<file path="src/rtl/vram_writer.sv">
// ---------------------------------------------------------------------------
// vram_writer
//
// Host-side command engine for the write port of the dual-port display
// memory. Commands arrive over a valid/ready handshake and are turned into at
// most one memory write per clock. The video scanout owns the read port.
//
// Commands (cmd_op_i):
//   0 SET_ADDR : cur_addr <= cmd_addr_i
//   1 WRITE    : write cmd_data_i at cur_addr, cur_addr += inc
//   2 FILL     : write cmd_data_i to cmd_count_i+1 consecutive words
//                (stride inc). The first word goes out on the accept edge.
//   3 SET_INC  : inc <= cmd_addr_i (0 is legal: same address repeatedly)
//
// Ports:
//   clk            clock; the memory write clock is tied to it
//   reset_i        asynchronous active-high reset
//   cmd_valid_i    command present
//   cmd_ready_o    engine can accept a command this cycle
//   cmd_op_i       command opcode
//   cmd_addr_i     address (SET_ADDR) or increment (SET_INC)
//   cmd_data_i     data for WRITE / FILL
//   cmd_count_i    FILL word count minus one
//   abort_i        stops an in-progress FILL; ignored when idle
//   busy_o         FILL in progress
//   cur_addr_o     next address to be written
//   wr_en_o        memory write enable (one cycle per word)
//   wr_address_o   memory write address (holds while wr_en_o is low)
//   wr_data_o      memory write data    (holds while wr_en_o is low)
// ---------------------------------------------------------------------------
module vram_writer #(
    parameter int ADDR_W = 10,
    parameter int DATA_W = 8
) (
    input  logic              clk,
    input  logic              reset_i,
    input  logic              cmd_valid_i,
    output logic              cmd_ready_o,
    input  logic [1:0]        cmd_op_i,
    input  logic [ADDR_W-1:0] cmd_addr_i,
    input  logic [DATA_W-1:0] cmd_data_i,
    input  logic [ADDR_W-1:0] cmd_count_i,
    input  logic              abort_i,
    output logic              busy_o,
    output logic [ADDR_W-1:0] cur_addr_o,
    output logic              wr_en_o,
    output logic [ADDR_W-1:0] wr_address_o,
    output logic [DATA_W-1:0] wr_data_o
);

    typedef enum logic {
        IDLE = 1'b0,
        FILL = 1'b1
    } state_t;

    localparam logic [1:0] OP_SET_ADDR = 2'd0;
    localparam logic [1:0] OP_WRITE    = 2'd1;
    localparam logic [1:0] OP_FILL     = 2'd2;
    localparam logic [1:0] OP_SET_INC  = 2'd3;

    state_t              state_reg,      state_next;
    logic [ADDR_W-1:0]   cur_addr_reg,   cur_addr_next;
    logic [ADDR_W-1:0]   inc_reg,        inc_next;
    logic [ADDR_W-1:0]   remaining_reg,  remaining_next;
    logic [DATA_W-1:0]   fill_data_reg,  fill_data_next;
    logic                wr_en_reg,      wr_en_next;
    logic [ADDR_W-1:0]   wr_address_reg, wr_address_next;
    logic [DATA_W-1:0]   wr_data_reg,    wr_data_next;
    logic                accept;

    // Ready depends only on registered state (plus reset), so it never
    // combinationally depends on cmd_valid_i.
    assign cmd_ready_o = (state_reg == IDLE) && !reset_i;
    assign accept      = cmd_valid_i && cmd_ready_o;

    assign busy_o       = (state_reg == FILL);
    assign cur_addr_o   = cur_addr_reg;
    assign wr_en_o      = wr_en_reg;
    assign wr_address_o = wr_address_reg;
    assign wr_data_o    = wr_data_reg;

    always_ff @(posedge clk or posedge reset_i) begin
        if (reset_i) begin
            state_reg      <= IDLE;
            cur_addr_reg   <= '0;
            inc_reg        <= {{(ADDR_W-1){1'b0}}, 1'b1};
            remaining_reg  <= '0;
            fill_data_reg  <= '0;
            wr_en_reg      <= 1'b0;
            wr_address_reg <= '0;
            wr_data_reg    <= '0;
        end else begin
            state_reg      <= state_next;
            cur_addr_reg   <= cur_addr_next;
            inc_reg        <= inc_next;
            remaining_reg  <= remaining_next;
            fill_data_reg  <= fill_data_next;
            wr_en_reg      <= wr_en_next;
            wr_address_reg <= wr_address_next;
            wr_data_reg    <= wr_data_next;
        end
    end

    always_comb begin
        state_next      = state_reg;
        cur_addr_next   = cur_addr_reg;
        inc_next        = inc_reg;
        remaining_next  = remaining_reg;
        fill_data_next  = fill_data_reg;
        wr_en_next      = 1'b0;
        // Address/data hold their last value when no write is issued.
        wr_address_next = wr_address_reg;
        wr_data_next    = wr_data_reg;

        unique case (state_reg)
            IDLE: begin
                if (accept) begin
                    unique case (cmd_op_i)
                        OP_SET_ADDR: cur_addr_next = cmd_addr_i;
                        OP_SET_INC:  inc_next      = cmd_addr_i;
                        OP_WRITE: begin
                            wr_en_next      = 1'b1;
                            wr_address_next = cur_addr_reg;
                            wr_data_next    = cmd_data_i;
                            cur_addr_next   = cur_addr_reg + inc_reg;
                        end
                        OP_FILL: begin
                            // First word is written on the accept edge, so a
                            // count of zero is a single write that never
                            // leaves IDLE.
                            wr_en_next      = 1'b1;
                            wr_address_next = cur_addr_reg;
                            wr_data_next    = cmd_data_i;
                            cur_addr_next   = cur_addr_reg + inc_reg;
                            fill_data_next  = cmd_data_i;
                            if (cmd_count_i != '0) begin
                                state_next     = FILL;
                                remaining_next = cmd_count_i;
                            end
                        end
                        default: ;
                    endcase
                end
            end
            FILL: begin
                if (abort_i) begin
                    // Abort beats the write on the same edge, so cur_addr
                    // still names the first unwritten word.
                    state_next     = IDLE;
                    remaining_next = '0;
                end else begin
                    wr_en_next      = 1'b1;
                    wr_address_next = cur_addr_reg;
                    wr_data_next    = fill_data_reg;
                    cur_addr_next   = cur_addr_reg + inc_reg;
                    remaining_next  = remaining_reg - 1'b1;
                    if (remaining_reg == {{(ADDR_W-1){1'b0}}, 1'b1}) begin
                        state_next = IDLE;
                    end
                end
            end
            default: state_next = IDLE;
        endcase
    end

endmodule

</file>
<file path="config.mk">
export PLATFORM = ihp-sg13g2
export DESIGN_NAME = vram_writer
export DESIGN_NICKNAME = d
export VERILOG_FILES = /design/src/rtl/vram_writer.sv
export SDC_FILE = /design/constraint.sdc
export NUM_CORES = 1
export LEC_CHECK = 0
export ABC_AREA = 0
export BUFFER_PORTS_ARGS = -buffer_cell sg13g2_buf_4
export CAP_MARGIN = 40
export CORE_MARGIN = 24
export CORE_UTILIZATION = 55
export CTS_BUF_LIST = sg13g2_buf_8 sg13g2_buf_16
export CTS_CLUSTER_DIAMETER = 80
export CTS_CLUSTER_SIZE = 6
export DETAILED_ROUTE_END_ITERATION = 10
export MAX_ROUTING_LAYER = Metal4
export PLACE_DENSITY = 0.81
export SLEW_MARGIN = 20
export SYNTH_ARGS = -nofsm -noshare
export SYNTH_HDL_FRONTEND = slang
export SYNTH_SLANG_ARGS = --single-unit
</file>
<file path="constraint.sdc">
create_clock -name clk -period 1.9 [get_ports clk]
set_input_delay 0.19 -clock clk [delete_from_list [all_inputs] [get_ports clk]]
set_output_delay 0.19 -clock clk [all_outputs]
set_load 0.02 [all_outputs]
</file>
<file path="ihp-sg13g2_excerpts/config.mk">
# Excerpt of ihp-sg13g2/config.mk
# The design's config.mk overrides what is set with ?=.
export DONT_USE_CELLS += \
sg13g2_lgcp_1 \
sg13g2_sighold \
sg13g2_slgcp_1 \
sg13g2_dfrbp_2
export CORE_MARGIN ?= 17.5
export PLACE_DENSITY ?= 0.65
export MIN_ROUTING_LAYER    ?= Metal2
export MAX_ROUTING_LAYER    ?= Metal5
</file>
<file path="ihp-sg13g2_excerpts/tech.lef">
# Excerpt of ihp-sg13g2/lef/sg13g2_tech.lef
LAYER Metal2
  TYPE ROUTING ;
  DIRECTION VERTICAL ;
  PITCH 0.48 ;
  WIDTH 0.20 ;
END Metal2
LAYER Metal3
  TYPE ROUTING ;
  DIRECTION HORIZONTAL ;
  PITCH 0.42 ;
  WIDTH 0.20 ;
END Metal3
LAYER Metal4
  TYPE ROUTING ;
  DIRECTION VERTICAL ;
  PITCH 0.48 ;
  WIDTH 0.20 ;
END Metal4
LAYER Metal5
  TYPE ROUTING ;
  DIRECTION HORIZONTAL ;
  PITCH 0.42 ;
  WIDTH 0.20 ;
END Metal5
# Excerpt of ihp-sg13g2/lef/sg13g2_stdcell.lef
SITE CoreSite
  CLASS CORE ;
  SIZE 0.48 BY 3.78 ;
END CoreSite
</file>
<file path="ihp-sg13g2_excerpts/setRC.tcl">
# Excerpt of ihp-sg13g2/setRC.tcl
# kohm/um and pF/um, for estimates until the routed wires are extracted.
set_layer_rc -layer Metal2 -resistance 2.53519E-03 -capacitance 1.69121E-04
set_layer_rc -layer Metal3 -resistance 1.54329E-03 -capacitance 1.82832E-04
set_layer_rc -layer Metal4 -resistance 6.31424E-04 -capacitance 1.66454E-04
set_layer_rc -layer Metal5 -resistance 6.84051E-04 -capacitance 8.57431E-05
set_wire_rc -signal -resistance 2.07259E-03 -capacitance 1.73072E-04
set_wire_rc -clock -resistance 2.48603E-03 -capacitance 1.44812E-04
</file>
<file path="ihp-sg13g2_excerpts/cells.lib">
/* An excerpt, not the whole library; the values are those that the flow read. It holds, for a
   selection of cell families, the type with the most instances after synthesis (run 1). It also
   covers part of the worst setup path after layout (run 1). Delay tables are given for some arcs of
   that path, cut to the rows and columns near its slews and loads. Of an arc's conditions, only
   those that set its delay on the path are kept. Other cells, attributes and tables are omitted. */
/* ihp-sg13g2/lib/sg13g2_stdcell_typ_1p20V_25C.lib */
library (sg13g2_stdcell_typ_1p20V_25C) {
  delay_model : table_lookup;
  capacitive_load_unit (1,pf);
  leakage_power_unit : "1pW";
  time_unit : "1ns";
  voltage_unit : "1V";
  nom_temperature : 25;
  nom_voltage : 1.2;
  operating_conditions (sg13g2_stdcell_typ_1p20V_25C) {
    process : 1;
    temperature : 25;
    voltage : 1.2;
  }
  lu_table_template (TIMING_DELAY_7x7ds1) {
    variable_1 : input_net_transition;
    variable_2 : total_output_net_capacitance;
  }
  cell (sg13g2_a21oi_1) {
    area : 9.072;
    cell_leakage_power : 114.477;
    pin (Y) {
      direction : "output";
      function : "!((A1*A2)+B1)";
    }
    pin (A1) {
      direction : "input";
      capacitance : 0.00301392;
    }
    pin (A2) {
      direction : "input";
      capacitance : 0.00304949;
    }
    pin (B1) {
      direction : "input";
      capacitance : 0.00287829;
    }
  }
  cell (sg13g2_a22oi_1) {
    area : 10.8486;
    pin (Y) {
      direction : "output";
      function : "!((A1*A2)+(B1*B2))";
      timing () {
        related_pin : "B1";
        timing_sense : negative_unate;
        timing_type : combinational;
        when : "(A1 * !A2)";
        cell_fall (TIMING_DELAY_7x7ds1) {
          index_1 ("0.0186, 0.0966");
          index_2 ("0.001, 0.0234, 0.039");
          values ( \
            "0.0392895, 0.132523, 0.196442", \
            "0.0650739, 0.169775, 0.234439" \
          );
        }
      }
    }
    pin (A1) {
      direction : "input";
      capacitance : 0.00310361;
    }
    pin (A2) {
      direction : "input";
      capacitance : 0.00309569;
    }
    pin (B1) {
      direction : "input";
      capacitance : 0.00303787;
    }
    pin (B2) {
      direction : "input";
      capacitance : 0.00301539;
    }
  }
  cell (sg13g2_dfrbpq_1) {
    area : 48.9888;
    cell_leakage_power : 510.516;
    pin (Q) {
      direction : "output";
      function : "IQ";
      timing () {
        related_pin : "CLK";
        timing_sense : non_unate;
        timing_type : rising_edge;
        cell_rise (TIMING_DELAY_7x7ds1) {
          index_1 ("0.0186, 0.0966, 0.174");
          index_2 ("0.001, 0.0234, 0.039");
          values ( \
            "0.156312, 0.221556, 0.264872", \
            "0.193883, 0.259702, 0.303134", \
            "0.219552, 0.28525, 0.328671" \
          );
        }
      }
    }
    pin (CLK) {
      direction : "input";
      capacitance : 0.00276968;
    }
    pin (D) {
      direction : "input";
      capacitance : 0.00141962;
    }
    pin (RESET_B) {
      direction : "input";
      capacitance : 0.00508666;
    }
    ff (IQ,IQN) {
      clear : "RESET_B'";
      clocked_on : "CLK";
      next_state : "D";
    }
  }
  cell (sg13g2_mux2_1) {
    area : 18.144;
    cell_leakage_power : 246.339;
    pin (X) {
      direction : "output";
      function : "(!S*A0)+(S*A1)";
    }
    pin (A0) {
      direction : "input";
      capacitance : 0.00278055;
    }
    pin (A1) {
      direction : "input";
      capacitance : 0.00288461;
    }
    pin (S) {
      direction : "input";
      capacitance : 0.00505031;
    }
  }
  cell (sg13g2_nor2_1) {
    area : 7.2576;
    cell_leakage_power : 82.9235;
    pin (Y) {
      direction : "output";
      function : "!(A+B)";
    }
    pin (A) {
      direction : "input";
      capacitance : 0.00304068;
    }
    pin (B) {
      direction : "input";
      capacitance : 0.00291906;
    }
  }
  cell (sg13g2_nor4_1) {
    area : 10.8864;
    pin (Y) {
      direction : "output";
      function : "!(A+B+C+D)";
      timing () {
        related_pin : "B";
        timing_sense : negative_unate;
        timing_type : combinational;
        cell_rise (TIMING_DELAY_7x7ds1) {
          index_1 ("0.0966, 0.174");
          index_2 ("0.001, 0.0234, 0.039");
          values ( \
            "0.136035, 0.404107, 0.587948", \
            "0.152795, 0.425111, 0.609337" \
          );
        }
      }
    }
    pin (A) {
      direction : "input";
      capacitance : 0.00298675;
    }
    pin (B) {
      direction : "input";
      capacitance : 0.003003;
    }
    pin (C) {
      direction : "input";
      capacitance : 0.00297233;
    }
    pin (D) {
      direction : "input";
      capacitance : 0.00283259;
    }
  }
  cell (sg13g2_o21ai_1) {
    area : 9.072;
    cell_leakage_power : 126.64;
    pin (Y) {
      direction : "output";
      function : "!((A1+A2)*B1)";
    }
    pin (A1) {
      direction : "input";
      capacitance : 0.00337155;
    }
    pin (A2) {
      direction : "input";
      capacitance : 0.0033406;
    }
    pin (B1) {
      direction : "input";
      capacitance : 0.00320963;
    }
  }
  cell (sg13g2_xor2_1) {
    area : 14.5152;
    pin (X) {
      direction : "output";
      function : "(A^B)";
      timing () {
        related_pin : "B";
        timing_sense : positive_unate;
        timing_type : combinational;
        when : "!A";
        cell_rise (TIMING_DELAY_7x7ds1) {
          index_1 ("0.0186, 0.0966, 0.174");
          index_2 ("0.001, 0.0234");
          values ( \
            "0.0748588, 0.203347", \
            "0.106176, 0.236836", \
            "0.127468, 0.258204" \
          );
        }
      }
    }
    pin (A) {
      direction : "input";
      capacitance : 0.00574527;
    }
    pin (B) {
      direction : "input";
      capacitance : 0.00513561;
    }
  }
}
</file>
Cells and area after synthesis (run 1), for the excerpt's cell types
{"cell_type": "dfrbpq_1", "count": 58, "area_um2": 2841.4}
{"cell_type": "nor2_1", "count": 39, "area_um2": 283.0}
{"cell_type": "o21ai_1", "count": 34, "area_um2": 308.4}
{"cell_type": "mux2_1", "count": 30, "area_um2": 544.3}
{"cell_type": "a21oi_1", "count": 29, "area_um2": 263.1}
{"cell_type": "a22oi_1", "count": 13, "area_um2": 141.0}
{"cell_type": "nor4_1", "count": 6, "area_um2": 65.3}
{"cell_type": "xor2_1", "count": 1, "area_um2": 14.5}
{"cell_type": "types not in the excerpt (20)", "count": 114, "area_um2": 1057.8}
{"cell_type": "all cells", "count": 324, "area_um2": 5518.9}

Cell delays on the worst setup path of the routed design (run 1)
Loads are pin plus wire capacitance. Wire resistance can move a delay away from a plain table lookup.
{"block": "layout_path_start", "kind": "reg-to-reg", "launch_clock_arrival_ns": 0.2832}
{"cell_type": "dfrbpq_1", "pins": "CLK -> Q", "edges": "rise -> rise", "input_wire_delay_ns": 0.0000, "in_slew_ns": 0.0263, "fanout": 6, "load_cap_pF": 0.0301, "arc_delay_ns": 0.2437}
{"cell_type": "nand2_1", "pins": "A -> Y", "edges": "rise -> fall", "input_wire_delay_ns": 0.0004, "in_slew_ns": 0.1276, "fanout": 2, "load_cap_pF": 0.0109, "arc_delay_ns": 0.1119}
{"cell_type": "a21oi_2", "pins": "A2 -> Y", "edges": "fall -> rise", "input_wire_delay_ns": 0.0000, "in_slew_ns": 0.0884, "fanout": 4, "load_cap_pF": 0.0195, "arc_delay_ns": 0.1319}
{"cell_type": "a221oi_1", "pins": "B2 -> Y", "edges": "rise -> fall", "input_wire_delay_ns": 0.0003, "in_slew_ns": 0.1068, "fanout": 4, "load_cap_pF": 0.0189, "arc_delay_ns": 0.1655}
{"cell_type": "nor4_1", "pins": "B -> Y", "edges": "fall -> rise", "input_wire_delay_ns": 0.0004, "in_slew_ns": 0.1616, "fanout": 1, "load_cap_pF": 0.0071, "arc_delay_ns": 0.2243}
{"cell_type": "nor3_2", "pins": "A -> Y", "edges": "rise -> fall", "input_wire_delay_ns": 0.0000, "in_slew_ns": 0.1869, "fanout": 3, "load_cap_pF": 0.0147, "arc_delay_ns": 0.1042}
{"cell_type": "a221oi_1", "pins": "A2 -> Y", "edges": "fall -> rise", "input_wire_delay_ns": 0.0002, "in_slew_ns": 0.0673, "fanout": 1, "load_cap_pF": 0.0074, "arc_delay_ns": 0.1949}
{"cell_type": "buf_2", "pins": "A -> X", "edges": "rise -> rise", "input_wire_delay_ns": 0.0001, "in_slew_ns": 0.1575, "fanout": 4, "load_cap_pF": 0.0218, "arc_delay_ns": 0.1452}
{"cell_type": "xor2_1", "pins": "B -> X", "edges": "rise -> rise", "input_wire_delay_ns": 0.0006, "in_slew_ns": 0.0580, "fanout": 2, "load_cap_pF": 0.0089, "arc_delay_ns": 0.1364}
{"cell_type": "a21o_1", "pins": "A1 -> X", "edges": "rise -> rise", "input_wire_delay_ns": 0.0001, "in_slew_ns": 0.1009, "fanout": 1, "load_cap_pF": 0.0043, "arc_delay_ns": 0.1284}
{"cell_type": "a22oi_1", "pins": "B1 -> Y", "edges": "rise -> fall", "input_wire_delay_ns": 0.0000, "in_slew_ns": 0.0340, "fanout": 1, "load_cap_pF": 0.0030, "arc_delay_ns": 0.0528}
{"block": "layout_capture", "arrival_time_ns": 1.9245, "t_required_ns": 2.0577, "setup_slack_ns": 0.1332}

==> results.cfg, run 1 <==
[logic_synthesis]
yosys_warnings = 1
synth_cells = 324
yosysSeqAreaShare_pct = 51.48
ys_types = 28
synth-main-ff-cell = dfrbpq_1
synth.avg_cell_area_sq_um = 17.04
yosysTopAreaCell = dfrbpq_1
synthTopCellsByArea = dfrbpq_1 51%, mux2_1 9.9%, o21ai_1 5.6%, nor2_1 5.1%, a21oi_1 4.8%
synth_nets = 358
synth.top_cell.area_share_pct = 51.48
netlist_area_sq_um = 5519
synth-seq-cells = 58

[drt]
route.metal4.wl_microns = 486
drt_first_pass_iters = 4
metal2_length_mm = 6.120
via_count = 2722
drt-initial-drc-count = 264
wire_per_inst_microns = 27.20
drt_wl_total_mm = 11.62
via_per_inst = 6.375
wl_metal3_mm = 5.010
highest_layer = Metal4
ant_nets = 0
drc = 0

[clock_tree]
cts_resized = 0
cts_root_buffer = buf_8
numCtsBuffers = 17
cts.sinks = 58
clk_pin_slew_ps = 30
cts_setup_buffers = 0
clkLatencyLatePin_ps = 290
cts_tree = done
cts_htree_levels = 4
holdBufCountCts = 0
clock_path_buffers = 2

[power_and_ir_drop]
power_density_nw_per_um2 = 731.5
peakVddDrop_v = 0.01413
power_leakage_nw = 198.8

[die]
start_util_pct = 58.50
tap-cell-count = 0
core_area_sq_um = 9435
dieArea_sq_um = 21960
die_h_microns = 148.2
ios = 65
rows = 25
die_w_microns = 148.2

[status]
status = complete, but fails checks
violations = max-fanout violations

[placed_design]
globalplace.congestion = 0.6327
detailed_place_hpwl_mm = 9.063
place_area_sq_um = 6550
io_buffers = 64

[sta]
worstMarginPinSlew_ps = 351.7
drv_fanout = 1
fin_crit_ps = 1767
slew_viol_final = 0
finalSetupViolCount = 0
hold_violations = 0
maxSlewHeadroom_pct = 85.97
clock_skew_ps = 6.365
timing.fmax_ghz = 0.5660
fin_crit_sh_pct = 92.99

[layout]
mostFrequentLayoutCell = buf_4
final_util_pct = 77.81
drive_above_1_share_pct = 20.14
fin_area_sq_um = 7341
diodes = 0
layout.nets = 457
synthToLayoutAreaGrowth_pct = 33.00
final_cell_mix = 64 x buf_4, 58 x dfrbpq_1, 39 x nor2_1, 34 x o21ai_1, 30 x mux2_1

[global_routing]
grt_pass1_wl_mm = 18.64
grt_start_max_net_pins = 17
grt_pass1_vias = 2740
antenna_found_initial = 0
grt_usage_pct = 10.68
grt_overflow = 0

[job]
cap_violations = 0

[worst_setup_path]
crit_required_ps = 2060
crit_type = reg2reg
crit_path_end_kind = register
cp_data_arrival_time_ps = 1920
crit_path_start_kind = register
worst-path-max-fanout = 6

[min_path]
hp-class = in2reg
==> cell usage after synthesis, types with 5 or more instances <==
master and instances:
nor3_1 7, dfrbpq_1 58, nor4_1 6, inv_1 15, xnor2_1 9, o21ai_1 34
a21o_1 7, nor2b_1 5, a22oi_1 13, a21oi_1 29, mux2_1 30, nand2_1 23
nor2_1 39, buf_1 7, and2_1 13
==> worst paths after layout <==
check                            startpoint                to  slack, ps  cells after the start
min in group asynchronous           reset_i   wr_address_o[1]        200                      2
hold reg to reg            remaining_reg[6]  remaining_reg[6]        300                      2
setup reg to reg              cur_addr_o[1]     cur_addr_o[8]        130                     10
hold / removal                cmd_addr_i[0]        inc_reg[0]         80                      2
max in group asynchronous           reset_i  remaining_reg[1]       1160                      4
setup / recovery              cur_addr_o[1]     cur_addr_o[8]        130                     10
==> kinds of logic (layout without fill, tap and decap cells) <==
logic type	after synthesis	count (layout)	synth area share, %
DFF	58	58	51.48
xor gates and xnor gates	10	10	2.630
and+or+nand+nor	112	112	17.13
AOI/OAI and AO/OA	88	88	15.84
muxes	30	30	9.863
buffers and inverters	26	129	3.057
==> worst max-delay path, cell delays in order, from the launching register on <==
cell,delay [ps]
dfrbpq_1,240
nand2_1,110
a21oi_2,130
a221oi_1,170
nor4_1,220
nor3_2,100
a221oi_1,190
buf_2,150
xor2_1,140
a21o_1,130
a22oi_1,50
==> report_power, final <==
group	internal [mW]	switching (mW)
clock network	1.27	0.450
registers	2.15	0.229
logic	0.638	0.638
total	4.05	1.32
==> cell type report <==
type                            instances  area, sq um
Clock buffer                           17        749.3
Clock inverter                          6        32.66
Fill cell                             381         2094
Inverter                               15        81.65
Multi-Input combinational cell        240         2509
Sequential cell                        58         2841
Timing Repair Buffer                   91         1127
==> per-layer routing <==
metal | track usage (%) | up-vias
Metal4 | 0 | 0
Metal5 | - | -
Metal3 | 11.76 | 90
Metal2 | 19.94 | 1238
Metal1 | - | 1394
==> metrics by stage <==
stage	cells	total power, mW	setup WS (ps)	TNS, ps	hold slack (ps)
floorplan	324	3.118	305.7	0	267.9
global placement	403	3.603	265.6	0	281.4
detailed placement	403	3.657	168.7	0	290.7
CTS	426	5.399	141.3	0	67.51
global route	427	5.618	-6.097	-6.097	63.35
finish	427	5.370	133.2	0	77.02
No activity file was read; power rests on OpenSTA's default activity.
==> run 2: changes to the inputs <==
--- a/config.mk
+++ b/config.mk
@@ -9,13 +9,14 @@
 export BUFFER_PORTS_ARGS = -buffer_cell sg13g2_buf_4
 export CAP_MARGIN = 40
 export CORE_MARGIN = 24
-export CORE_UTILIZATION = 55
+export CORE_UTILIZATION = 56
 export CTS_BUF_LIST = sg13g2_buf_8 sg13g2_buf_16
 export CTS_CLUSTER_DIAMETER = 80
 export CTS_CLUSTER_SIZE = 6
 export DETAILED_ROUTE_END_ITERATION = 10
 export MAX_ROUTING_LAYER = Metal4
-export PLACE_DENSITY = 0.81
+export PLACE_DENSITY = 0.82
+export REMOVE_ABC_BUFFERS = 1
 export SLEW_MARGIN = 20
 export SYNTH_ARGS = -nofsm -noshare
 export SYNTH_HDL_FRONTEND = slang
==> run 2 against run 1 <==
Net effect: sequential power about the same; the run still ends with max-fanout violations unresolved; hold slack worse by 8.5 ps; critical path type unchanged; power rose by 0.25%; non-clock buffer count fell by 1.
==> results.cfg, run 2 (synthesized netlist as in run 1, its figures left out) <==
[status]
status = complete, but fails checks
violations = max-fanout violations

[clock_tree]
cts_tree = done
holdBufCountCts = 0
numCtsBuffers = 17
clkLatencyLatePin_ps = 290
clock_path_buffers = 2
clk_pin_slew_ps = 30
cts_htree_levels = 4
cts_root_buffer = buf_8
cts.sinks = 58

[global_routing]
grt_start_max_net_pins = 17
grt_pass1_wl_mm = 17.95
grt_pass1_vias = 2780
grt_overflow = 0
antenna_found_initial = 0
grt_usage_pct = 10.37

[drt]
route.metal4.wl_microns = 330
drt_wl_total_mm = 11.31
wl_metal3_mm = 4.851
wire_per_inst_microns = 26.54
drc = 0
via_count = 2679
drt-initial-drc-count = 234
ant_nets = 0
drt_first_pass_iters = 4
metal2_length_mm = 6.124
via_per_inst = 6.289

[sta]
setup_tns_ps = 0
rsz0062_at_grt = false
fin_crit_sh_pct = 89.08
slew_viol_final = 0
timing.fmax_ghz = 0.5909
fin_hold_ws_ps = 68.56
drv_fanout = 1
hold_violations = 0
maxSlewHeadroom_pct = 85.95
clock_skew_ps = 3.094
finalSetupViolCount = 0
fin_crit_ps = 1692
worstMarginPinSlew_ps = 352.4

[placed_design]
detailed_place_hpwl_mm = 8.798
globalplace.congestion = 0.6580
io_buffers = 64

[worst_setup_path]
crit_path_start_kind = register
crit_path_end_kind = register
worst-path-max-fanout = 6
cp_data_arrival_time_ps = 1860
crit_type = reg2reg
crit_required_ps = 2060

[layout]
drive_above_1_share_pct = 20.19
final_cell_mix = 64 x buf_4, 58 x dfrbpq_1, 39 x nor2_1, 34 x o21ai_1, 30 x mux2_1
diodes = 0
multi_input_area_sq_um = 2509
final_util_pct = 78.49
synthToLayoutAreaGrowth_pct = 32.87
ff_latch_area_sq_um = 2841
fillCellCount = 396
mostFrequentLayoutCell = buf_4
layout.nets = 456

[die]
dieArea_sq_um = 21690
rows = 25
start_util_pct = 59.07
die_w_microns = 147.3
ios = 65
die_h_microns = 147.3
core_area_sq_um = 9344
tap-cell-count = 0

[min_path]
hp-class = in2reg

[power_and_ir_drop]
power_leakage_nw = 188.4
power_density_nw_per_um2 = 734.1
peakVddDrop_v = 0.007036

[job]
cap_violations = 0
run 2: layout make-up:
type / count / share of cell area, %
clock inverters: 6 / 0.4453
clock buffers: 17 / 10.22
repair buffers: 90 / 15.26
inverters: 15 / 1.113
flip-flops and latches: 58 / 38.74
multi-input cells: 240 / 34.22
run 2: repair_timing:
item | in CTS | in global routing
setup buffers | 0 | 1
gates resized for setup | 0 | 0
setup endpoints to repair | 0 | 2
run 2: worst paths after layout:
kind / depth (start not counted) / startpoint / slack (ps) / endpoint
setup / recovery: 10 / cur_addr_o[1] / 210 / cur_addr_o[8]
hold reg to reg: 2 / remaining_reg[6] / 290 / remaining_reg[6]
max in group asynchronous: 4 / reset_i / 1130 / cur_addr_o[0]
min in group asynchronous: 2 / reset_i / 220 / remaining_reg[0]
setup reg to reg: 10 / cur_addr_o[1] / 210 / cur_addr_o[8]
hold / removal: 2 / cmd_addr_i[0] / 70 / inc_reg[0]
run 2: per-stage QoR:
stage          cell area (sq um)  power (mW)  setup slack (ps)  std cells
2_1_floorplan               5432       3.114            -304.8        313
3_3_place_gp                6543       3.598             254.9        402
3_5_place_dp                6543       3.657             141.8        402
4_1_cts                     7325       5.405             130.6        425
5_1_grt                     7334       5.624             63.84        426
6_report                    7334       5.383             207.6        426
run 2: critical path: stages, from the launching register on:
cell and delay [ps]:
dfrbpq_1 240, nand2_1 110, a21oi_2 140, a221oi_1 160, nor4_1 210, nor3_2 100
a221oi_1 160, buf_2 130, xor2_1 140, o21ai_1 90, a22oi_1 90
run 2: where the power goes:
part	internal (mW)	total (mW)	switching [mW]
logic	0.637	1.27	0.637
clock network	1.27	1.73	0.467
registers	2.15	2.38	0.226
run 2: metal layers:
layer | share of wire, % | up-vias | GRT usage, %
Metal1 | - | 1387 | -
Metal2 | 54 | 1222 | 19.30
Metal3 | 43 | 70 | 11.41
Metal4 | 2.9 | 0 | 0.08464
Metal5 | 0 | - | -
==> run 3: changes to the inputs <==
--- a/config.mk
+++ b/config.mk
@@ -8,14 +8,16 @@
 export ABC_AREA = 0
 export BUFFER_PORTS_ARGS = -buffer_cell sg13g2_buf_4
 export CAP_MARGIN = 40
+export CELL_PAD_IN_SITES_DETAIL_PLACEMENT = 0
+export CELL_PAD_IN_SITES_GLOBAL_PLACEMENT = 1
 export CORE_MARGIN = 24
-export CORE_UTILIZATION = 56
+export CORE_UTILIZATION = 44
 export CTS_BUF_LIST = sg13g2_buf_8 sg13g2_buf_16
 export CTS_CLUSTER_DIAMETER = 80
 export CTS_CLUSTER_SIZE = 6
 export DETAILED_ROUTE_END_ITERATION = 10
 export MAX_ROUTING_LAYER = Metal4
-export PLACE_DENSITY = 0.82
+export PLACE_DENSITY_LB_ADDON = 0.1
 export REMOVE_ABC_BUFFERS = 1
 export SLEW_MARGIN = 20
 export SYNTH_ARGS = -nofsm -noshare
==> run 3 against run 2 <==
Net effect: highest routed layer unchanged; non-clock buffer count up 2; the flow still finishes with violations (max-fanout violations); sequential power about the same; global-route usage is 1.7 points lower.
==> results.cfg, run 3 (synthesized netlist as in run 1, its figures left out) <==
[die]
dieArea_sq_um = 25600
ios = 65
start_util_pct = 46.63
rows = 28
die_w_microns = 160
core_area_sq_um = 11840
tap-cell-count = 0
die_h_microns = 160

[worst_setup_path]
cpMaxStageDelayCell = dfrbpq_1
r2r_slack_ps = 140
reg2reg_depth = 10
path_buf_inv = 1
cp_data_arrival_time_ps = 1920
crit_path_end_kind = register
reg2reg_from = cur_addr_o[1]
cpPeakStageDelay_ps = 230
path_cells = nand2_1 -> a21oi_2 -> a221oi_1 -> nor4_1 -> nor3_2 -> a221oi_1 -> buf_2 -> xor2_1 -> a21o_1 -> a22oi_1
cp_common_cell = a221oi_1
r2r_end = cur_addr_o[8]
crit_type = reg2reg
crit_path_start_kind = register
crit_required_ps = 2060
crit_family = compound AO/OA/AOI/OAI gates
worst-path-max-fanout = 6

[power_and_ir_drop]
clock_power_share_pct = 32.1
power_density_nw_per_um2 = 730.9
p_int_mw = 4.060
power_leakage_nw = 336.7
p_sw_mw = 1.313
p_total_mw = 5.374
power_frac_seq_pct = 44.0
comb_power_share_pct = 23.9
peakVddDrop_v = 0.006097
sw_frac_of_total_pct = 24.44

[global_routing]
grt_overflow = 0
grt_start_max_net_pins = 17
grt_pass1_wl_mm = 18.04
antenna_found_initial = 0
grt_usage_pct = 8.641
grt_pass1_vias = 2809

[drt]
via_per_inst = 6.192
ant_nets = 0
drt_first_pass_iters = 4
via_count = 2650
drt_wl_total_mm = 11.50
drt-initial-drc-count = 129
wire_per_inst_microns = 26.88
drc = 0

[sta]
setup_tns_ps = 0
slew_viol_final = 0
fin_crit_ps = 1759
maxSlewHeadroom_pct = 85.12
rsz0062_at_grt = false
timing.fmax_ghz = 0.5685
worstMarginPinSlew_ps = 373.1
hold_violations = 0
clock_skew_ps = 6.659
fin_hold_ws_ps = 59.45
finalSetupViolCount = 0
fin_crit_sh_pct = 92.58
drv_fanout = 1

[min_path]
min_to = inc_reg[0]
min_path_cells = 2
hp-start = cmd_addr_i[0]
hp-class = in2reg

[status]
status = complete, but fails checks
violations = max-fanout violations

[placed_design]
place_area_sq_um = 6554
globalplace.congestion = 0.6099
detailed_place_hpwl_mm = 8.948
io_buffers = 64

[layout]
synthToLayoutAreaGrowth_pct = 33.20
fillCellCount = 626
final_util_pct = 62.11
layout.nets = 458
fin_area_sq_um = 7352
final_cell_mix = 64 x buf_4, 58 x dfrbpq_1, 39 x nor2_1, 34 x o21ai_1, 30 x mux2_1
drive_above_1_share_pct = 20.56
mostFrequentLayoutCell = buf_4
diodes = 0

[clock_tree]
cts_root_buffer = buf_8
clkLatencyLatePin_ps = 290
cts_resized = 0
clock_path_buffers = 2
cts_htree_levels = 4
clk_pin_slew_ps = 30
numCtsBuffers = 17
cts.sinks = 58
cts_tree = done

[job]
cap_violations = 0
-- run 3: timing repair --
action	4_1_cts	5_1_grt
setup endpoints to repair	0	2
setup buffers	0	2
hold endpoints to repair	0	0
hold buffers	0	0
-- run 3: how the worst max path moves through the flow --
stage / startpoint / cells after the start / endpoint / slack, ps
floorplan: busy_o / 7 / cur_addr_o[7] / -300
global placement: cur_addr_o[1] / 9 / cur_addr_o[8] / 180
detailed placement: cur_addr_o[1] / 9 / cur_addr_o[8] / 40
CTS: cur_addr_o[1] / 9 / cur_addr_o[8] / 10
global route: cur_addr_o[1] / 10 / cur_addr_o[8] / 20
finish: cur_addr_o[1] / 10 / cur_addr_o[8] / 140
-- run 3: cell type report --
| type | instances | area [sq um] | area share [%] |
|---|---|---|---|
| Sequential cell | 58 | 2841 | 38.65 |
| Multi-Input combinational cell | 240 | 2509 | 34.13 |
| Inverter | 15 | 81.65 | 1.111 |
| Clock buffer | 17 | 749.3 | 10.19 |
| Clock inverter | 6 | 32.66 | 0.4442 |
| Timing Repair Buffer | 92 | 1138 | 15.47 |
-- run 3: worst reg2reg max path: stages, from the launching register on --
cell      delay [ps]
dfrbpq_1         230
nand2_1          110
a21oi_2          130
a221oi_1         150
nor4_1           220
nor3_2           100
a221oi_1         170
buf_2            150
xor2_1           160
a21o_1           140
a22oi_1           50
-- run 3: layer usage --
layer / global-route usage [%] / wire length, microns
Metal2: 15.54 / 6227
Metal3: 9.993 / 5134
Metal4: 0 / 141
Metal5: - / 0
-- run 3: power by group through the flow --
stage	Sequential (mW)	Combinational, mW	Clock, mW
CTS	2.37	1.29	1.74
floorplan	2.46	0.656	0
detailed placement	2.38	1.28	0
finish	2.37	1.28	1.72
global placement	2.38	1.26	0
global route	2.41	1.41	1.80
-- run 3: metrics by stage --
stage               std cells  setup slack, ps
finish                    428            140.9
global route              428            18.45
CTS                       426            9.743
detailed placement        403            38.73
global placement          403            183.8
floorplan                 313           -304.8
